This design was run with a modified .lib file in place of the original IHP SG13G2 PDK's. Gate delays, capacitances and power were changed (see the excerpt below), so these are not the results of the original IHP SG13G2. The PDK's .lef, .gds and wire RC files are unchanged.

==> src/rtl/dcache_mem_arbiter_pkg.sv <==
// Shared constants and types for the cache/memory-port arbiter.
package dcache_mem_arbiter_pkg;

  localparam int unsigned WORD        = 32;
  localparam int unsigned ADDR        = 32;
  localparam int unsigned LINE_WORDS  = 4;
  localparam int unsigned CNT_W       = $clog2(LINE_WORDS);
  localparam int unsigned OFFSET_BITS = CNT_W + 2;

  localparam logic [ADDR-1:0] OFFSET_MASK = ADDR'((1 << OFFSET_BITS) - 1);

  typedef enum logic [2:0] {
    ST_IDLE    = 3'd0,
    ST_RD_ADDR = 3'd1,
    ST_RD_DATA = 3'd2,
    ST_WR_ADDR = 3'd3,
    ST_WR_DATA = 3'd4,
    ST_WR_RESP = 3'd5
  } state_e;

  // Captured transaction: line address plus which cache owns a refill
  typedef struct packed {
    logic            sel_d;
    logic [ADDR-1:0] addr;
  } xfer_t;

  function automatic logic [ADDR-1:0] line_align(input logic [ADDR-1:0] a);
    return a & ~OFFSET_MASK;
  endfunction

endpackage

==> src/rtl/dcache_mem_arbiter_rr_arbiter2.sv <==
// Two-input round-robin picker for the ICache (a) and DCache (b) read requesters.
module dcache_mem_arbiter_rr_arbiter2 (
  input  logic req_a,
  input  logic req_b,
  input  logic last_b,
  output logic gnt_a_c,
  output logic gnt_b_c
);

  // On a tie, b wins unless it was the most recent winner
  always_comb begin
    gnt_b_c = req_b & (~req_a | ~last_b);
    gnt_a_c = req_a & ~gnt_b_c;
  end

endmodule

==> src/rtl/dcache_mem_arbiter.sv <==
// Shares the single memory port between ICache refills, DCache refills and
// DCache write-backs; one fixed-length burst at a time.
module dcache_mem_arbiter
  import dcache_mem_arbiter_pkg::*;
(
  input  logic                       clk,
  input  logic                       rstn,
  input  logic                       i_rd_req,
  input  logic [ADDR-1:0]            i_rd_addr,
  output logic                       i_rd_gnt,
  output logic                       i_ret_valid,
  input  logic                       d_rd_req,
  input  logic [ADDR-1:0]            d_rd_addr,
  output logic                       d_rd_gnt,
  output logic                       d_ret_valid,
  output logic [WORD-1:0]            ret_data,
  output logic                       ret_last,
  input  logic                       d_wr_req,
  input  logic [ADDR-1:0]            d_wr_addr,
  input  logic [WORD*LINE_WORDS-1:0] d_wr_data,
  output logic                       d_wr_gnt,
  output logic                       d_wr_done,
  output logic                       mem_req,
  output logic                       mem_we,
  output logic [ADDR-1:0]            mem_addr,
  input  logic                       mem_ack,
  output logic                       mem_wvalid,
  output logic [WORD-1:0]            mem_wdata,
  output logic                       mem_wlast,
  input  logic                       mem_wready,
  input  logic                       mem_rvalid,
  input  logic [WORD-1:0]            mem_rdata,
  input  logic                       mem_bvalid,
  output logic                       busy
);

  state_e                              state_q, state_d;
  logic [CNT_W-1:0]                    cnt_q;
  logic                                last_d_q;
  xfer_t                               xfer_q;
  logic [LINE_WORDS-1:0][WORD-1:0]     line_q;

  logic pick_i_c, pick_d_c;
  logic grant_wr_c, grant_rd_c;
  logic cnt_last_c, rd_beat_c, wr_beat_c;

  dcache_mem_arbiter_rr_arbiter2 u_rr (
    .req_a   (i_rd_req),
    .req_b   (d_rd_req),
    .last_b  (last_d_q),
    .gnt_a_c (pick_i_c),
    .gnt_b_c (pick_d_c)
  );

  // Write-back always beats refills so a victim leaves before its line is refetched
  assign grant_wr_c = (state_q == ST_IDLE) & d_wr_req;
  assign grant_rd_c = (state_q == ST_IDLE) & ~d_wr_req & (i_rd_req | d_rd_req);
  assign cnt_last_c = (cnt_q == CNT_W'(LINE_WORDS - 1));
  assign rd_beat_c  = (state_q == ST_RD_DATA) & mem_rvalid;
  assign wr_beat_c  = (state_q == ST_WR_DATA) & mem_wready;

  always_ff @(posedge clk or negedge rstn) begin
    if (!rstn) begin
      state_q <= ST_IDLE;
    end else begin
      state_q <= state_d;
    end
  end

  // Next state and memory-side / return-path outputs
  always_comb begin
    state_d     = state_q;
    busy        = 1'b0;
    mem_req     = 1'b0;
    mem_we      = 1'b0;
    mem_addr    = xfer_q.addr;
    mem_wvalid  = 1'b0;
    mem_wdata   = '0;
    mem_wlast   = 1'b0;
    i_ret_valid = 1'b0;
    d_ret_valid = 1'b0;
    ret_last    = 1'b0;
    ret_data    = mem_rdata;
    case (state_q)
      ST_IDLE: begin
        if (grant_wr_c)      state_d = ST_WR_ADDR;
        else if (grant_rd_c) state_d = ST_RD_ADDR;
      end
      ST_RD_ADDR: begin
        busy    = 1'b1;
        mem_req = 1'b1;
        if (mem_ack) state_d = ST_RD_DATA;
      end
      ST_RD_DATA: begin
        busy        = 1'b1;
        i_ret_valid = mem_rvalid & ~xfer_q.sel_d;
        d_ret_valid = mem_rvalid & xfer_q.sel_d;
        ret_last    = mem_rvalid & cnt_last_c;
        if (mem_rvalid && cnt_last_c) state_d = ST_IDLE;
      end
      ST_WR_ADDR: begin
        busy    = 1'b1;
        mem_req = 1'b1;
        mem_we  = 1'b1;
        if (mem_ack) state_d = ST_WR_DATA;
      end
      ST_WR_DATA: begin
        busy       = 1'b1;
        mem_we     = 1'b1;
        mem_wvalid = 1'b1;
        mem_wdata  = line_q[cnt_q];
        mem_wlast  = cnt_last_c;
        if (mem_wready && cnt_last_c) state_d = ST_WR_RESP;
      end
      ST_WR_RESP: begin
        busy   = 1'b1;
        mem_we = 1'b1;
        if (mem_bvalid) state_d = ST_IDLE;
      end
      default: state_d = ST_IDLE;
    endcase
  end

  // Grant pulses, write-done pulse, capture registers and beat counter
  always_ff @(posedge clk or negedge rstn) begin
    if (!rstn) begin
      i_rd_gnt  <= 1'b0;
      d_rd_gnt  <= 1'b0;
      d_wr_gnt  <= 1'b0;
      d_wr_done <= 1'b0;
      last_d_q  <= 1'b0;
      xfer_q    <= '0;
      line_q    <= '0;
      cnt_q     <= '0;
    end else begin
      i_rd_gnt  <= grant_rd_c & pick_i_c;
      d_rd_gnt  <= grant_rd_c & pick_d_c;
      d_wr_gnt  <= grant_wr_c;
      d_wr_done <= (state_q == ST_WR_RESP) & mem_bvalid;
      if (grant_wr_c) begin
        xfer_q.addr  <= line_align(d_wr_addr);
        xfer_q.sel_d <= 1'b1;
        line_q       <= d_wr_data;
      end else if (grant_rd_c) begin
        xfer_q.addr  <= pick_d_c ? line_align(d_rd_addr) : line_align(i_rd_addr);
        xfer_q.sel_d <= pick_d_c;
        last_d_q     <= pick_d_c;
      end
      if (state_q == ST_IDLE) begin
        cnt_q <= '0;
      end else if (rd_beat_c || wr_beat_c) begin
        cnt_q <= cnt_q + CNT_W'(1);
      end
    end
  end

endmodule

==> config.mk <==
export PLATFORM = ihp-sg13g2
export DESIGN_NAME = dcache_mem_arbiter
export DESIGN_NICKNAME = d
export VERILOG_FILES = /design/src/rtl/dcache_mem_arbiter_pkg.sv /design/src/rtl/dcache_mem_arbiter_rr_arbiter2.sv /design/src/rtl/dcache_mem_arbiter.sv
export SDC_FILE = /design/constraint.sdc
export NUM_CORES = 1
export LEC_CHECK = 0
export ABC_AREA = 1
export BUFFER_PORTS_ARGS = -buffer_cell sg13g2_buf_4
export CORE_MARGIN = 20
export CORE_UTILIZATION = 35
export DETAILED_ROUTE_END_ITERATION = 7
export LIB_FILES = /design/modified/sg13g2_stdcell_typ_1p20V_25C.lib
export MAX_ROUTING_LAYER = Metal4
export PLACE_DENSITY = 0.61
export SYNTH_ARGS = -nofsm -noshare
export SYNTH_HDL_FRONTEND = slang
export SYNTH_SLANG_ARGS = --single-unit
==> constraint.sdc <==
create_clock -name clk -period 1.3 [get_ports clk]
set_clock_uncertainty 0.05 [all_clocks]
set_input_delay 0.325 -clock clk [delete_from_list [all_inputs] [get_ports clk]]
set_output_delay 0.325 -clock clk [all_outputs]
set_load 0.01 [all_outputs]
==> ihp-sg13g2_excerpts/config.mk <==
# From ihp-sg13g2/config.mk (excerpt)
# The design's config.mk overrides what is set with ?=.
export DONT_USE_CELLS += \
sg13g2_lgcp_1 \
sg13g2_sighold \
sg13g2_slgcp_1 \
sg13g2_dfrbp_2
export IO_PLACER_V ?= Metal2
export IO_PLACER_H ?= Metal3
export MIN_ROUTING_LAYER    ?= Metal2
export MAX_ROUTING_LAYER    ?= Metal5
==> ihp-sg13g2_excerpts/tech.lef <==
# From ihp-sg13g2/lef/sg13g2_tech.lef (excerpt)
LAYER Metal1
  TYPE ROUTING ;
  DIRECTION HORIZONTAL ;
  PITCH 0.42 ;
  WIDTH 0.16 ;
END Metal1
LAYER Metal2
  TYPE ROUTING ;
  DIRECTION VERTICAL ;
  PITCH 0.48 ;
  WIDTH 0.20 ;
END Metal2
LAYER Metal3
  TYPE ROUTING ;
  DIRECTION HORIZONTAL ;
  PITCH 0.42 ;
  WIDTH 0.20 ;
END Metal3
LAYER Metal4
  TYPE ROUTING ;
  DIRECTION VERTICAL ;
  PITCH 0.48 ;
  WIDTH 0.20 ;
END Metal4
LAYER Metal5
  TYPE ROUTING ;
  DIRECTION HORIZONTAL ;
  PITCH 0.42 ;
  WIDTH 0.20 ;
END Metal5
# From ihp-sg13g2/lef/sg13g2_stdcell.lef (excerpt)
SITE CoreSite
  CLASS CORE ;
  SIZE 0.48 BY 3.78 ;
END CoreSite
==> ihp-sg13g2_excerpts/setRC.tcl <==
# From ihp-sg13g2/setRC.tcl (excerpt)
# kohm/um and pF/um, for estimates until the routed wires are extracted.
set_layer_rc -layer Metal2 -resistance 2.53519E-03 -capacitance 1.69121E-04
set_layer_rc -layer Metal3 -resistance 1.54329E-03 -capacitance 1.82832E-04
set_layer_rc -layer Metal4 -resistance 6.31424E-04 -capacitance 1.66454E-04
set_layer_rc -layer Metal5 -resistance 6.84051E-04 -capacitance 8.57431E-05
set_wire_rc -signal -resistance 2.07259E-03 -capacitance 1.73072E-04
set_wire_rc -clock -resistance 2.48603E-03 -capacitance 1.44812E-04
==> ihp-sg13g2_excerpts/modified/cells.lib <==
/* Modified .lib (not the original IHP SG13G2 values) */
/* Excerpt of the modified library that the flow read. Cells: for some kinds of gate, the type with
   the most total area after synthesis (run 1). It also covers part of the worst setup path after
   layout (run 1). Some of that path's arcs have their delay table, with only the index points near
   the path's slews and loads. The other tables are samples, cut to their first index points. Other
   cells, attributes and tables are omitted. */
/* /design/modified/sg13g2_stdcell_typ_1p20V_25C.lib (modified) */
library (sg13g2_stdcell_typ_1p20V_25C) {
  delay_model : table_lookup;
  capacitive_load_unit (1,pf);
  leakage_power_unit : "1pW";
  time_unit : "1ns";
  voltage_unit : "1V";
  input_threshold_pct_fall : 50;
  input_threshold_pct_rise : 50;
  nom_voltage : 1.2;
  output_threshold_pct_fall : 50;
  output_threshold_pct_rise : 50;
  slew_lower_threshold_pct_fall : 20;
  slew_lower_threshold_pct_rise : 20;
  slew_upper_threshold_pct_fall : 80;
  slew_upper_threshold_pct_rise : 80;
  power_lut_template (POWER_7x7ds1) {
    variable_1 : input_transition_time;
    variable_2 : total_output_net_capacitance;
  }
  lu_table_template (TIMING_DELAY_7x7ds1) {
    variable_1 : input_net_transition;
    variable_2 : total_output_net_capacitance;
  }
  power_lut_template (passive_POWER_7x1ds1) {
    variable_1 : input_transition_time;
  }
  cell (sg13g2_a21oi_1) {
    area : 9.072;
    cell_leakage_power : 85.8578;
    pin (Y) {
      direction : "output";
      function : "!((A1*A2)+B1)";
      internal_power () {
        related_pin : "B1";
        rise_power (POWER_7x7ds1) {
          index_1 ("0.0186, 0.0966, 0.174");
          index_2 ("0.001, 0.0234, 0.039");
          values ( \
            "0.00238116, 0.00285625, 0.00281243", \
            "0.00231805, 0.00259201, 0.00264301", \
            "0.00248156, 0.00251073, 0.00257391" \
          );
        }
      }
    }
    pin (A1) {
      direction : "input";
      capacitance : 0.002381;
    }
    pin (A2) {
      direction : "input";
      capacitance : 0.0024091;
    }
    pin (B1) {
      direction : "input";
      capacitance : 0.00227385;
    }
  }
  cell (sg13g2_a21oi_2) {
    area : 14.5152;
    pin (Y) {
      direction : "output";
      function : "!((A1*A2)+B1)";
      timing () {
        related_pin : "A2";
        timing_sense : negative_unate;
        timing_type : combinational;
        cell_rise (TIMING_DELAY_7x7ds1) {
          index_1 ("0.0186, 0.0966, 0.174, 0.3294");
          index_2 ("0.001, 0.0468");
          values ( \
            "0.055075, 0.200581", \
            "0.0848325, 0.236364", \
            "0.102098, 0.266426", \
            "0.124246, 0.319529" \
          );
        }
      }
    }
    pin (A1) {
      direction : "input";
      capacitance : 0.0045923;
    }
    pin (A2) {
      direction : "input";
      capacitance : 0.00480342;
    }
    pin (B1) {
      direction : "input";
      capacitance : 0.00445569;
    }
  }
  cell (sg13g2_and3_1) {
    area : 12.7008;
    cell_leakage_power : 67.4645;
    pin (X) {
      direction : "output";
      function : "(A*B*C)";
      timing () {
        related_pin : "A";
        timing_sense : positive_unate;
        timing_type : combinational;
        cell_rise (TIMING_DELAY_7x7ds1) {
          index_1 ("0.0186, 0.0966");
          index_2 ("0.001, 0.0234");
          values ( \
            "0.111476, 0.20523", \
            "0.150908, 0.245294" \
          );
        }
      }
    }
    pin (A) {
      direction : "input";
      capacitance : 0.00235822;
    }
    pin (B) {
      direction : "input";
      capacitance : 0.0023384;
    }
    pin (C) {
      direction : "input";
      capacitance : 0.00234591;
    }
  }
  cell (sg13g2_buf_1) {
    area : 7.2576;
    cell_leakage_power : 49.6426;
    pin (X) {
      direction : "output";
      function : "A";
    }
    pin (A) {
      direction : "input";
      capacitance : 0.00228602;
    }
  }
  cell (sg13g2_buf_16) {
    area : 45.36;
    pin (X) {
      direction : "output";
      function : "A";
      timing () {
        related_pin : "A";
        timing_sense : positive_unate;
        timing_type : combinational;
        cell_fall (TIMING_DELAY_7x7ds1) {
          index_1 ("0.0186, 0.0966, 0.174");
          index_2 ("0.001, 0.3744, 0.624");
          values ( \
            "0.0864784, 0.177497, 0.226477", \
            "0.137215, 0.230007, 0.278866", \
            "0.170902, 0.266491, 0.315515" \
          );
        }
      }
    }
    pin (A) {
      direction : "input";
      capacitance : 0.0172204;
    }
  }
  cell (sg13g2_buf_4) {
    area : 14.5152;
    pin (X) {
      direction : "output";
      function : "A";
      timing () {
        related_pin : "A";
        timing_sense : positive_unate;
        timing_type : combinational;
        cell_rise (TIMING_DELAY_7x7ds1) {
          index_1 ("0.0186, 0.0966, 0.174");
          index_2 ("0.001, 0.0936, 0.156");
          values ( \
            "0.0970819, 0.200667, 0.260977", \
            "0.15421, 0.259415, 0.319411", \
            "0.194635, 0.303228, 0.362992" \
          );
        }
      }
    }
    pin (A) {
      direction : "input";
      capacitance : 0.00373917;
    }
  }
  cell (sg13g2_dfrbpq_1) {
    area : 48.9888;
    cell_leakage_power : 301.204;
    pin (Q) {
      direction : "output";
      function : "IQ";
    }
    pin (CLK) {
      direction : "input";
      capacitance : 0.00307434;
      internal_power () {
        rise_power (passive_POWER_7x1ds1) {
          index_1 ("0.0186, 0.0966, 0.174");
          values ( \
            "0.00762229, 0.00735574, 0.00737396" \
          );
        }
      }
    }
    pin (D) {
      direction : "input";
      capacitance : 0.00157578;
    }
    pin (RESET_B) {
      direction : "input";
      capacitance : 0.00564619;
    }
    ff (IQ,IQN) {
      clear : "RESET_B'";
      clocked_on : "CLK";
      next_state : "D";
    }
  }
  cell (sg13g2_dfrbpq_2) {
    area : 50.8032;
    pin (Q) {
      direction : "output";
      function : "IQ";
      timing () {
        related_pin : "CLK";
        timing_sense : non_unate;
        timing_type : rising_edge;
        cell_rise (TIMING_DELAY_7x7ds1) {
          index_1 ("0.0186, 0.0966, 0.174");
          index_2 ("0.0468, 0.078");
          values ( \
            "0.35169, 0.415722", \
            "0.406874, 0.470857", \
            "0.44461, 0.508533" \
          );
        }
      }
    }
    pin (CLK) {
      direction : "input";
      capacitance : 0.00308476;
    }
    pin (D) {
      direction : "input";
      capacitance : 0.00157984;
    }
    pin (RESET_B) {
      direction : "input";
      capacitance : 0.0056951;
    }
    ff (IQ,IQN) {
      clear : "RESET_B'";
      clocked_on : "CLK";
      next_state : "D";
    }
  }
  cell (sg13g2_inv_1) {
    area : 5.4432;
    cell_leakage_power : 43.4722;
    pin (Y) {
      direction : "output";
      function : "!(A)";
    }
    pin (A) {
      direction : "input";
      capacitance : 0.00243733;
    }
  }
  cell (sg13g2_inv_4) {
    area : 10.8864;
    pin (Y) {
      direction : "output";
      function : "!(A)";
      timing () {
        related_pin : "A";
        timing_sense : negative_unate;
        timing_type : combinational;
        cell_fall (TIMING_DELAY_7x7ds1) {
          index_1 ("0.0186, 0.0966, 0.174");
          index_2 ("0.001, 0.0936, 0.156");
          values ( \
            "0.0174031, 0.0771623, 0.114429", \
            "0.0342189, 0.125914, 0.166456", \
            "0.0427293, 0.162241, 0.210113" \
          );
        }
      }
    }
    pin (A) {
      direction : "input";
      capacitance : 0.00953793;
    }
  }
  cell (sg13g2_mux2_1) {
    area : 18.144;
    cell_leakage_power : 216.778;
    pin (X) {
      direction : "output";
      function : "(!S*A0)+(S*A1)";
      timing () {
        related_pin : "A0";
        timing_sense : positive_unate;
        timing_type : combinational;
        cell_rise (TIMING_DELAY_7x7ds1) {
          index_1 ("0.0186, 0.0966, 0.174");
          index_2 ("0.001, 0.0234, 0.039");
          values ( \
            "0.10809, 0.204709, 0.265441", \
            "0.156678, 0.253753, 0.314617", \
            "0.189742, 0.288039, 0.349098" \
          );
        }
      }
      internal_power () {
        related_pin : "S";
        rise_power (POWER_7x7ds1) {
          index_1 ("0.0186, 0.0966");
          index_2 ("0.001, 0.0234");
          values ( \
            "0.00835063, 0.00870078", \
            "0.0082666, 0.00859899" \
          );
        }
      }
    }
    pin (A0) {
      direction : "input";
      capacitance : 0.00308641;
    }
    pin (A1) {
      direction : "input";
      capacitance : 0.00320192;
    }
    pin (S) {
      direction : "input";
      capacitance : 0.00560584;
    }
  }
  cell (sg13g2_nand2b_1) {
    area : 9.072;
    cell_leakage_power : 113.184;
    pin (Y) {
      direction : "output";
      function : "!(!A_N*B)";
    }
    pin (A_N) {
      direction : "input";
      capacitance : 0.0019507;
    }
    pin (B) {
      direction : "input";
      capacitance : 0.00263207;
    }
  }
  cell (sg13g2_nand3_1) {
    area : 9.072;
    pin (Y) {
      direction : "output";
      function : "!(A*B*C)";
      timing () {
        related_pin : "A";
        timing_sense : negative_unate;
        timing_type : combinational;
        cell_fall (TIMING_DELAY_7x7ds1) {
          index_1 ("0.0186, 0.0966");
          index_2 ("0.001, 0.0234");
          values ( \
            "0.0579871, 0.237921", \
            "0.0916352, 0.286547" \
          );
        }
      }
    }
    pin (A) {
      direction : "input";
      capacitance : 0.0025054;
    }
    pin (B) {
      direction : "input";
      capacitance : 0.00261826;
    }
    pin (C) {
      direction : "input";
      capacitance : 0.00259188;
    }
  }
  cell (sg13g2_nor2_1) {
    area : 7.2576;
    cell_leakage_power : 72.9727;
    pin (Y) {
      direction : "output";
      function : "!(A+B)";
      timing () {
        related_pin : "A";
        timing_sense : negative_unate;
        timing_type : combinational;
        cell_rise (TIMING_DELAY_7x7ds1) {
          index_1 ("0.0186, 0.0966, 0.174");
          index_2 ("0.001, 0.0234, 0.039");
          values ( \
            "0.0515959, 0.212688, 0.323116", \
            "0.080701, 0.250969, 0.361769", \
            "0.0965156, 0.284371, 0.396584" \
          );
        }
      }
    }
    pin (A) {
      direction : "input";
      capacitance : 0.0022197;
    }
    pin (B) {
      direction : "input";
      capacitance : 0.00213091;
    }
  }
  cell (sg13g2_o21ai_1) {
    area : 9.072;
    cell_leakage_power : 88.648;
    pin (Y) {
      direction : "output";
      function : "!((A1+A2)*B1)";
      timing () {
        related_pin : "A1";
        timing_sense : negative_unate;
        timing_type : combinational;
        cell_rise (TIMING_DELAY_7x7ds1) {
          index_1 ("0.0186, 0.0966");
          index_2 ("0.001, 0.0234");
          values ( \
            "0.0795414, 0.266116", \
            "0.113464, 0.304678" \
          );
        }
      }
    }
    pin (A1) {
      direction : "input";
      capacitance : 0.00262981;
    }
    pin (A2) {
      direction : "input";
      capacitance : 0.00260567;
    }
    pin (B1) {
      direction : "input";
      capacitance : 0.00250351;
    }
  }
  cell (sg13g2_tielo) {
    area : 7.2576;
    cell_leakage_power : 36.4442;
    pin (L_LO) {
      direction : "output";
      function : "0";
    }
  }
}
(results with the modified .lib)
# The excerpt's cells in the synthesized netlist (run 1)
# synth_cell_usage
lib_cell	count	total_area_um2
dfrbpq_1	167	8181.1
mux2_1	128	2322.4
a21oi_1	91	825.6
buf_1	87	631.4
nand2b_1	65	589.7
buf_16	10	453.6
inv_1	72	391.9
nand3_1	35	317.5
nor2_1	41	297.6
buf_4	4	58.1
o21ai_1	5	45.4
and3_1	1	12.7
tielo	1	7.3
types not in the excerpt (11)	138	1393.0
all cells	845	15527.1

# Cell delays on the worst setup path of the routed design (run 1)
# Loads are pin plus wire capacitance. Wire resistance can move a delay away from a plain table lookup.
# layout_launch
path_type	reg-to-output
launch_clock_arrival_ns	0.5254
# layout_arcs
lib_cell	arc	edge_in_out	wire_delay_in_ns	in_slew_ns	load_cap_pF	arc_delay_ns	out_arrival_ns
dfrbpq_2	CLK -> Q	rise -> rise	0.0000	0.0372	0.0522	0.3755	0.9009
inv_4	A -> Y	rise -> fall	0.0008	0.1660	0.0326	0.0812	0.9830
buf_8	A -> X	fall -> fall	0.0008	0.0593	0.0558	0.1389	1.1227
buf_16	A -> X	fall -> fall	0.0017	0.0496	0.0466	0.1175	1.2419
nand2b_1	B -> Y	fall -> rise	0.0020	0.0346	0.0062	0.0624	1.3063
nand3_1	A -> Y	rise -> fall	0.0001	0.0542	0.0066	0.1201	1.4265
a21oi_2	A2 -> Y	fall -> rise	0.0001	0.1064	0.0055	0.1022	1.5288
buf_4	A -> X	rise -> rise	0.0001	0.0616	0.0172	0.1467	1.6755
# layout_capture
arrival_time_ns	1.6758
required_time_ns	0.9250
setup_slack_ns	-0.7508

(results with the modified .lib)
==> results of run 1 <==
[through the flow]
step,TNS (ns),instances,util,hold slack [ns]
after global routing,-89.79,1418,0.622,0.000209
after global placement,-40.09,1177,0.476,0.344
after detailed placement,-46.58,1178,0.477,0.351
after CTS,-79.47,1372,0.590,0.000512
final,-74.44,1418,0.622,0.0220
after floorplan,-12.80,848,-,0.322
[path summary, 6_finish.rpt]
path                                        start  depth (start not counted)                      end  slack [ns]
max reg2reg                state_q[0]$_DFFE_PN0P_                          8   line_q[91]$_DFFE_PN0P_       -0.36
max in group asynchronous                    rstn                          4  line_q[101]$_DFFE_PN0P_        0.31
min in group asynchronous                    rstn                          2   line_q[63]$_DFFE_PN0P_        0.25
min reg2reg                  last_d_q$_DFFE_PN0P_                          2     last_d_q$_DFFE_PN0P_        0.37
max                          cnt_q[0]$_DFFE_PN0P_                          7            mem_wdata[26]       -0.75
min                                 d_wr_data[46]                          2   line_q[46]$_DFFE_PN0P_        0.02
[routing by layer]
layer | track usage | vias up | share of wire
Metal1 | - | 4080 | -
Metal2 | 0.205 | 3445 | 0.52
Metal3 | 0.150 | 87 | 0.47
Metal4 | 0.000979 | 0 | 0.014
Metal5 | - | - | 0
[power by group through the flow]
stage	Clock [mW]	Combinational, mW	Sequential (mW)
2_1_floorplan	0	5.32	7.74
3_3_place_gp	0	8.32	8.02
3_5_place_dp	0	8.41	8.04
4_1_cts	6.04	10.4	8.16
5_1_grt	6.30	12.0	8.36
6_report	6.00	11.3	8.15
[sequential cells by signal, summed over array words and instances (netlist names)]
register	flops
state_q	3
i_rd_gnt	1
d_wr_done	1
last_d_q	1
d_rd_gnt	1
d_wr_gnt	1
mem_addr	28
cnt_q	2
xfer_q	1
line_q	128
[synthesized netlist by cell type (10+ instances only)]
| library cell | instances |
|---|---|
| buf_2 | 13 |
| nand2b_1 | 65 |
| a21oi_1 | 91 |
| buf_1 | 87 |
| inv_1 | 72 |
| a22oi_1 | 61 |
| nand3_1 | 35 |
| nand2_1 | 38 |
| nor2_1 | 41 |
| dfrbpq_1 | 167 |
| buf_16 | 10 |
| mux2_1 | 128 |
[kinds of logic (layout without fill, tap and decap cells)]
family,after synthesis,after routing,share of synthesized area
other,1,4,0.000467
multiplexers,128,128,0.150
AND/OR/NAND/NOR,197,197,0.107
buffers and inverters,193,763,0.116
AO/OA/AOI/OAI,159,159,0.100
flip-flops,167,167,0.527
[final cells by class]
| class | count | area share |
|---|---|---|
| clock buffer | 56 | 0.0591 |
| tie | 4 | 0.00107 |
| inverter | 73 | 0.0167 |
| timing repair buffer | 634 | 0.398 |
| multi-input combinational | 484 | 0.221 |
| sequential | 167 | 0.303 |
[timing repair]
item                                   4_1_cts  5_1_grt
pin swaps                                   20       54
endpoints found under the hold margin      100       35
setup endpoints to repair                  238      238
resized for setup                          178       98
setup buffers                               44       25
hold buffers                               100       35
[worst max-delay path, stage by stage, from the launching register on]
cell and delay (ns):
dfrbpq_2 0.38, inv_4 0.08, buf_8 0.14, buf_16 0.12, nand2b_1 0.06, nand3_1 0.12, a21oi_2 0.10, buf_4 0.15
==> results.md, run 1 <==
* Clock power share at 0.236
* Startpoint types: flip-flop
* Sw Ratio at 0.257
* Pwr Density at 936 nW/µm²
* Avg Cell Area, Syn at 18.4 µm²
* # H-tree levels at 5
* Total vias in the final route at 7612
* Clock net sink count at 167
* Metal4 WL at 593 µm
* Core ar. at 43700 µm²
* Ys flop type: dfrbpq_1
* RSZ-0062 raised after global routing: yes
* Run status: complete, but fails checks
* Critical Path AT at 1.68 ns
* CTS tree: built
* Setup ws final at -0.751 ns
* Top post-synthesis cells by area: dfrbpq_1 (53%), mux2_1 (15%), a21oi_1 (5.3%)
* # rows at 55
* Clock slew at reported path FFs at 0.04 ns
* Placed cell areas at 20800 µm²
* Die area at 62800 µm²
* Commonest non-fill, non-tap cell in the layout: buf_4
* Failing checks: fanout limit, setup timing
* Root Buffer: buf_8
* Final net count at 1678
* DRC viols at 0
* # IOs at 373
* WL/cell at 30.7 µm
* Drt pass-1 iters at 5
* First-pass GRT wire length at 62100 µm
* Dpl hpwl at 32000 µm
* Psw at 6.54 mW
* Most frequent cells in the layout: buf_4 (257), buf_8 (140), dlygate4sd3_1 (135), dfrbpq_1 (132), mux2_1 (128)
* Min-Delay Path Class: in -> reg
* Crit path max fanout at 8
* Total chip power at 25.4 mW
* Pin count of the biggest net entering global routing at 17
* Num CTS Buffers at 49
* Syn-to-layout area delta at 74.9%
* Die Span X at 251 µm
* Slew HR at 0.848
* Fill count at 1998
* Number of vias per cell at 5.37
* Routed wire length at 43600 µm
* First DRT Iteration DRCs at 320
* Synth cell types at 24
* Maximum vdd drop at 0.0364 V
* YS warnings at 1
* Footprint of the multi-input gates at 6010 µm²
* Maxcap violations at 0
* Clock Tree Buf Depth at 3
* Remaining antenna violation count after routing at 0
* Register Area at 8240 µm²
* DP Worst Slack at -0.314 ns
* Tap cells at 0
* Port bufs at 292
* #FFs+latches synth at 167
* Max-slew violation count at 0
* Die height at 251 µm
* Slew @ Worst Pin at 0.381 ns
* Synth top area share at 0.527
* Reg power frac at 0.320
* RePlAce Congestion at 0.770
* Share of cells above drive strength 1 at 0.443
* Mapped Area at 15500 µm²
* Post-synthesis sequential area ratio at 0.527
* Crit. End Element: output pin
* Max-fanout violation count at 1
* Antenna violations before repair at 0
* Final hold violation count at 0
* WS Path Type: reg -> out
* Metal3 wire length at 20500 µm
* Peak Freq at 488 MHz
* Static leakage at 836 nW
* Post-synthesis instance total at 845
* Design internal power at 18.9 mW
* Logic pwr share at 0.444
* Starting Density at 0.355
* Crit share post-route at 1.58
* Number of global-route vias before repair at 8504
* GRT overflow at 0
* Wire length on Metal2 at 22500 µm
* Area leader, netlist: dfrbpq_1
* Period minus WS final at 2.05 ns
* Worst EP required at 0.93 ns
* Final instance area at 27200 µm²
* GRT Util Overall at 0.121
* Antenna Cells at 0
* Setup violators final at 237
* Clock Latency Late Sink at 0.53 ns
Note: power is estimated with default switching activity, not from simulation.
==> run 2: changes to the inputs <==
--- a/config.mk
+++ b/config.mk
@@ -10,9 +10,10 @@
 export CORE_MARGIN = 20
 export CORE_UTILIZATION = 35
 export DETAILED_ROUTE_END_ITERATION = 7
+export HOLD_SLACK_MARGIN = 0.1
 export LIB_FILES = /design/modified/sg13g2_stdcell_typ_1p20V_25C.lib
 export MAX_ROUTING_LAYER = Metal4
-export PLACE_DENSITY = 0.61
+export PLACE_DENSITY = 0.58
 export SYNTH_ARGS = -nofsm -noshare
 export SYNTH_HDL_FRONTEND = slang
 export SYNTH_SLANG_ARGS = --single-unit
==> constraint.sdc (replaced) <==
create_clock -name clk -period 2.15 [get_ports clk]
set_clock_uncertainty 0.05 [all_clocks]
set_input_delay 0.5375 -clock clk [delete_from_list [all_inputs] [get_ports clk]]
set_output_delay 0.5375 -clock clk [all_outputs]
set_load 0.01 [all_outputs]
(results with the modified .lib)
==> results.md, run 2 (synthesis gave the netlist of run 1 again) <==
* Tap cells at 0 (unchanged)
* Clock slew at reported path FFs at 0.04 ns (about the same)
* Final Non-Filler Cells at 1209 (was 1418)
* Max-slew violation count at 0 (unchanged)
* Final hold violation count at 0 (unchanged)
* Max-fanout violation count at 1 (unchanged)
* Failing checks: fanout limit, setup timing (unchanged)
* Placed cell areas at 19500 µm² (was 20800 µm²)
* Footprint of the multi-input gates at 5720 µm² (was 6010 µm²)
* Dpl cells at 1136 (was 1178)
* Slew HR at 0.854 (was 0.848)
* WHS at 0.169 ns (was 0.0220 ns)
* Dpl hpwl at 31700 µm (was 32000 µm)
* Crit share post-route at 1.05
* Static leakage at 954 nW (was 836 nW)
* Run status: complete, but fails checks (unchanged)
* # rows at 55 (unchanged)
* Crit. End Element: output pin (unchanged)
* Number of vias per cell at 5.59 (was 5.37)
* Maximum vdd drop at 0.00979 V (was 0.0364 V)
* Die Span X at 251 µm (unchanged)
* Core ar. at 43700 µm² (unchanged)
* Num CTS Buffers at 49 (unchanged)
* Wire length on Metal2 at 18800 µm (was 22500 µm)
* Final net count at 1469 (was 1678)
* Port bufs at 292 (unchanged)
* Total chip power at 13.7 mW (was 25.4 mW)
* Peak Freq at 444 MHz
* Syn-to-layout area delta at 43.5% (was 74.9%)
* Register Area at 8190 µm² (was 8240 µm²)
* WL/cell at 32.6 µm (was 30.7 µm)
* Commonest non-fill, non-tap cell in the layout: buf_4 (unchanged)
* RePlAce Congestion at 0.776 (was 0.770)
* Antenna Cells at 0 (unchanged)
* DRC viols at 0 (unchanged)
* Starting Density at 0.355 (unchanged)
* Clock Tree Buf Depth at 3 (unchanged)
* Period minus WS final at 2.25 ns
* Die area at 62800 µm² (unchanged)
* Biggest register: line_q (unchanged)
* R2R setup slack at 0.23 ns (was -0.36 ns)
* CTS tree: built (unchanged)
* Share of cells above drive strength 1 at 0.391 (was 0.443)
* Root Buffer: buf_8 (unchanged)
* Metal3 wire length at 20100 µm (was 20500 µm)
* Top layer used by detailed routing: Metal4 (unchanged)
* Pwr Density at 614 nW/µm² (was 936 nW/µm²)
* Clock Latency Late Sink at 0.54 ns (was 0.53 ns)
* Clock net sink count at 167 (unchanged)
* Worst EP required at 1.56 ns (was 0.93 ns)
* Final instance area at 22300 µm² (was 27200 µm²)
* Post-Route Utilization at 0.510 (was 0.622)
* Number of global-route vias before repair at 7805 (was 8504)
* Metal4 WL at 425 µm (was 593 µm)
* WS Path Type: reg -> out (unchanged)
* Fill count at 2461 (was 1998)
* # IOs at 373 (unchanged)
* Most frequent cells in the layout: buf_4 (280), dfrbpq_1 (162), mux2_1 (128), buf_8 (97), inv_1 (67) (was buf_4 (257), buf_8 (140), dlygate4sd3_1 (135), dfrbpq_1 (132), mux2_1 (128))
* Die height at 251 µm (unchanged)
* RSZ-0062 raised after global routing: yes (unchanged)
* Startpoint types: flip-flop (unchanged)
* Antenna violations before repair at 0 (unchanged)
* Maxcap violations at 0 (unchanged)
* Max FFs per register at 128 (unchanged)
* GRT Util Overall at 0.114 (was 0.121)
* # H-tree levels at 5 (unchanged)
* Critical Path AT at 1.66 ns (was 1.68 ns)
* GRT overflow at 0 (unchanged)
* First DRT Iteration DRCs at 213 (was 320)
* Remaining antenna violation count after routing at 0 (unchanged)
* Total vias in the final route at 6763 (was 7612)
* Min-Delay Path Class: in -> reg (unchanged)
* Routed wire length at 39400 µm (was 43600 µm)
* Slew @ Worst Pin at 0.366 ns (was 0.381 ns)
* Crit path max fanout at 5 (was 8)
* First-pass GRT wire length at 57300 µm (was 62100 µm)
* Setup violators final at 35 (was 237)
* Setup ws final at -0.101 ns (was -0.751 ns)
* Pin count of the biggest net entering global routing at 17 (unchanged)
* Drt pass-1 iters at 4 (was 5)
run 2: metrics by stage:
stage / setup slack (ns) / setup TNS [ns]
2_1_floorplan: 0.582 / 0
3_3_place_gp: 0.110 / 0
3_5_place_dp: 0.101 / 0
4_1_cts: -0.163 / -4.25
5_1_grt: -0.241 / -7.50
6_report: -0.101 / -2.51
run 2: report_power, final:
part	internal (mW)	switching, mW
Combinational	3.20	2.03
Sequential	4.35	0.492
Clock	2.55	1.07
run 2: area by class of cell:
cell class                 count  area share
multi-input combinational    484       0.257
timing repair buffer         425       0.283
sequential                   167       0.368
tie                            4     0.00130
inverter                      73      0.0191
clock buffer                  56      0.0721
run 2: path summary, 6_finish.rpt:
kind / from / end / cells after the start
min in group asynchronous: rstn / line_q[28]$_DFFE_PN0P_ / 2
setup reg to reg: state_q[0]$_DFFE_PN0P_ / line_q[21]$_DFFE_PN0P_ / 9
hold reg to reg: mem_addr[7]$_DFFE_PN0P_ / mem_addr[7]$_DFFE_PN0P_ / 2
max in group asynchronous: rstn / line_q[109]$_DFFE_PN0P_ / 4
setup / recovery: cnt_q[1]$_DFFE_PN0P_ / mem_wdata[11] / 7
hold / removal: i_rd_req / i_rd_gnt$_DFF_PN0_ / 2
run 2: critical path, stage by stage, from the launching register on:
cell and delay, ns:
dfrbpq_2 0.30, inv_4 0.05, nor2_2 0.14, buf_8 0.18
buf_8 0.11, a22oi_1 0.08, a21oi_2 0.13, buf_8 0.14
run 2: metal layers:
metal | track usage | vias to the layer above
Metal1 | - | 3645
Metal4 | 0.000490 | 0
Metal2 | 0.179 | 3061
Metal5 | - | -
Metal3 | 0.153 | 57
run 2: what timing repair did:
item,CTS,global route
pin swaps,21,24
setup endpoints to repair,39,197
hold buffers,0,0
gates resized for setup,112,44
setup buffers,18,4
==> run 3: changes to the inputs <==
--- a/config.mk
+++ b/config.mk
@@ -8,12 +8,13 @@
 export ABC_AREA = 1
 export BUFFER_PORTS_ARGS = -buffer_cell sg13g2_buf_4
 export CORE_MARGIN = 20
-export CORE_UTILIZATION = 35
+export CORE_UTILIZATION = 50
 export DETAILED_ROUTE_END_ITERATION = 7
 export HOLD_SLACK_MARGIN = 0.1
 export LIB_FILES = /design/modified/sg13g2_stdcell_typ_1p20V_25C.lib
 export MAX_ROUTING_LAYER = Metal4
-export PLACE_DENSITY = 0.58
+export PLACE_DENSITY = 0.8
+export SLEW_MARGIN = 20
 export SYNTH_ARGS = -nofsm -noshare
 export SYNTH_HDL_FRONTEND = slang
 export SYNTH_SLANG_ARGS = --single-unit
(results with the modified .lib)
==> results.md, run 3 (synthesis gave the netlist of run 1 again) <==
* Share of cells above drive strength 1 at 0.372 (was 0.391)
* Maximum vdd drop at 0.0135 V (was 0.00979 V)
* Core ar. at 29900 µm² (was 43700 µm²)
* Clock slew at reported path FFs at 0.04 ns (about the same)
* Peak Freq at 437 MHz (was 444 MHz)
* Pin count of the biggest net entering global routing at 17 (unchanged)
* Port bufs at 292 (unchanged)
* Worst EP required at 1.56 ns (about the same)
* Launching point of the worst reg2reg path: state_q[1]$_DFFE_PN0P_ (was state_q[0]$_DFFE_PN0P_)
* Remaining antenna violation count after routing at 0 (unchanged)
* R2R setup slack at 0.13 ns (was 0.23 ns)
* Die height at 216 µm (was 251 µm)
* # IOs at 373 (unchanged)
* R2R depth at 8 (was 9)
* Critical Path AT at 1.70 ns (was 1.66 ns)
* Slew HR at 0.860 (was 0.854)
* DRC viols at 0 (unchanged)
* Biggest register: line_q (unchanged)
* Root Buffer: buf_8 (unchanged)
* WHS at 0.171 ns (was 0.169 ns)
* Antenna violations before repair at 0 (unchanged)
* GRT overflow at 0 (unchanged)
* Routed wire length at 39000 µm (was 39400 µm)
* Final net count at 1488 (was 1469)
* Worst path most repeated cell: buf_8 (unchanged)
* Syn-to-layout area delta at 43.7% (was 43.5%)
* CTS tree: built (unchanged)
* Dpl hpwl at 30400 µm (was 31700 µm)
* Fill count at 1179 (was 2461)
* WS Path Type: reg -> out (unchanged)
* Crit. End Element: output pin (unchanged)
* WL/cell at 31.7 µm (was 32.6 µm)
* First-pass GRT wire length at 56900 µm (was 57300 µm)
* Starting Density at 0.520 (was 0.355)
* # H-tree levels at 5 (unchanged)
* Max-fanout violation count at 1 (unchanged)
* Startpoint types: flip-flop (unchanged)
* Die Span X at 216 µm (was 251 µm)
* Hold EP: i_rd_gnt$_DFF_PN0_ (unchanged)
* Setup violators final at 34 (was 35)
* Static leakage at 432 nW (was 954 nW)
* Max-slew violation count at 0 (unchanged)
* Clock Latency Late Sink at 0.54 ns (about the same)
* Pwr Density at 621 nW/µm² (was 614 nW/µm²)
* Number of vias per cell at 5.77 (was 5.59)
* Maxcap violations at 0 (unchanged)
* Drt pass-1 iters at 4 (unchanged)
* Register Area at 8190 µm² (unchanged)
* # rows at 45 (was 55)
* GRT Util Overall at 0.149 (was 0.114)
* Die area at 46800 µm² (was 62800 µm²)
* Slowest cell on the critical path: dfrbpq_2 (unchanged)
* Clock Tree Buf Depth at 3 (unchanged)
* Max FFs per register at 128 (unchanged)
* Crit-path cells: buf_8 -> buf_8 -> buf_16 -> nand2b_1 -> nand3_1 -> a21oi_2 -> buf_8 (was inv_4 -> nor2_2 -> buf_8 -> buf_8 -> a22oi_1 -> a21oi_2 -> buf_8)
* RePlAce Congestion at 0.789 (was 0.776)
* Hold wc startpoint: i_rd_req (unchanged)
* Tap cells at 0 (unchanged)
* Setup ws final at -0.137 ns (was -0.101 ns)
* Footprint of the multi-input gates at 5670 µm² (was 5720 µm²)
* Run status: complete, but fails checks (unchanged)
* Total vias in the final route at 7080 (was 6763)
* First DRT Iteration DRCs at 327 (was 213)
* Failing checks: fanout limit, setup timing (unchanged)
* Final hold violation count at 0 (unchanged)
* Clock net sink count at 167 (unchanged)
* Num CTS Buffers at 49 (unchanged)
* Commonest non-fill, non-tap cell in the layout: buf_4 (unchanged)
* RSZ-0062 raised after global routing: yes (unchanged)
* Most frequent cells in the layout: buf_4 (289), dfrbpq_1 (162), mux2_1 (128), buf_1 (83), buf_8 (78) (was buf_4 (280), dfrbpq_1 (162), mux2_1 (128), buf_8 (97), inv_1 (67))
* Crit share post-route at 1.06 (was 1.05)
* Period minus WS final at 2.29 ns (was 2.25 ns)
* Antenna Cells at 0 (unchanged)
* Crit path max fanout at 6 (was 5)
* DP Worst Slack at 0.115 ns (was 0.101 ns)
* Largest stage delay, worst path at 0.34 ns (was 0.30 ns)
* Crit Reg-Reg Endpoint: line_q[82]$_DFFE_PN0P_ (was line_q[21]$_DFFE_PN0P_)
* Slew @ Worst Pin at 0.350 ns (was 0.366 ns)
* Min-Delay Path Class: in -> reg (unchanged)
* Hold Path Stages at 2 (unchanged)
* Number of global-route vias before repair at 7722 (was 7805)
run 3: final cells by class:
| cell class | instances | share of cell area |
|---|---|---|
| Timing Repair Buffer | 444 | 0.286 |
| Tie cell | 4 | 0.00130 |
| Sequential cell | 167 | 0.367 |
| Multi-Input combinational cell | 484 | 0.254 |
| Clock buffer | 56 | 0.0719 |
| Inverter | 73 | 0.0196 |
run 3: routing by layer:
layer | vias up | global-route usage | wire length, µm
Metal3 | 105 | 0.181 | 18100
Metal2 | 3278 | 0.256 | 20200
Metal4 | 0 | 0.000374 | 672
Metal5 | - | - | 0
Metal1 | 3697 | - | -
run 3: timing repair:
action | CTS | global route
endpoints found under the setup margin | 39 | 39
setup buffers | 21 | 8
hold buffers | 0 | 0
resized for setup | 77 | 50
pin swaps | 17 | 19
run 3: report_power, final:
part           switching, mW  total, mW  internal (mW)
Combinational           2.09       5.37           3.28
Sequential             0.531       4.88           4.35
Clock                   1.06       3.60           2.55
Total                   3.67       13.9           10.2
run 3: worst max-delay path, delay by kind of cell, from the launching register on:
family | cells | cell delay (ns)
buffers and inverters | 4 | 0.53
flip-flops | 1 | 0.34
AND/OR/NAND/NOR | 2 | 0.17
AO/OA/AOI/OAI | 1 | 0.13
run 3: how the worst max path moves through the flow:
stage,startpoint,end,slack (ns),depth (start not counted)
2_1_floorplan,cnt_q[0]$_DFFE_PN0P_,mem_wdata[0],0.58,6
4_1_cts,cnt_q[0]$_DFFE_PN0P_,mem_wdata[28],-0.16,7
3_5_place_dp,state_q[0]$_DFFE_PN0P_,mem_wdata[21],0.12,6
3_3_place_gp,state_q[0]$_DFFE_PN0P_,mem_wdata[3],0.13,6
6_report,cnt_q[0]$_DFFE_PN0P_,mem_wdata[2],-0.14,7
5_1_grt,cnt_q[0]$_DFFE_PN0P_,mem_wdata[30],-0.26,7
run 3: through the flow:
stage | area [µm²] | setup TNS, ns | util | power (mW) | instances
floorplan | 15600 | 0 | - | 7.64 | 848
global placement | 19600 | 0 | 0.656 | 9.11 | 1146
detailed placement | 19600 | 0 | 0.656 | 9.25 | 1146
CTS | 21800 | -3.43 | 0.731 | 13.4 | 1221
global route | 22300 | -7.47 | 0.747 | 14.5 | 1228
finish | 22300 | -3.32 | 0.747 | 13.9 | 1228
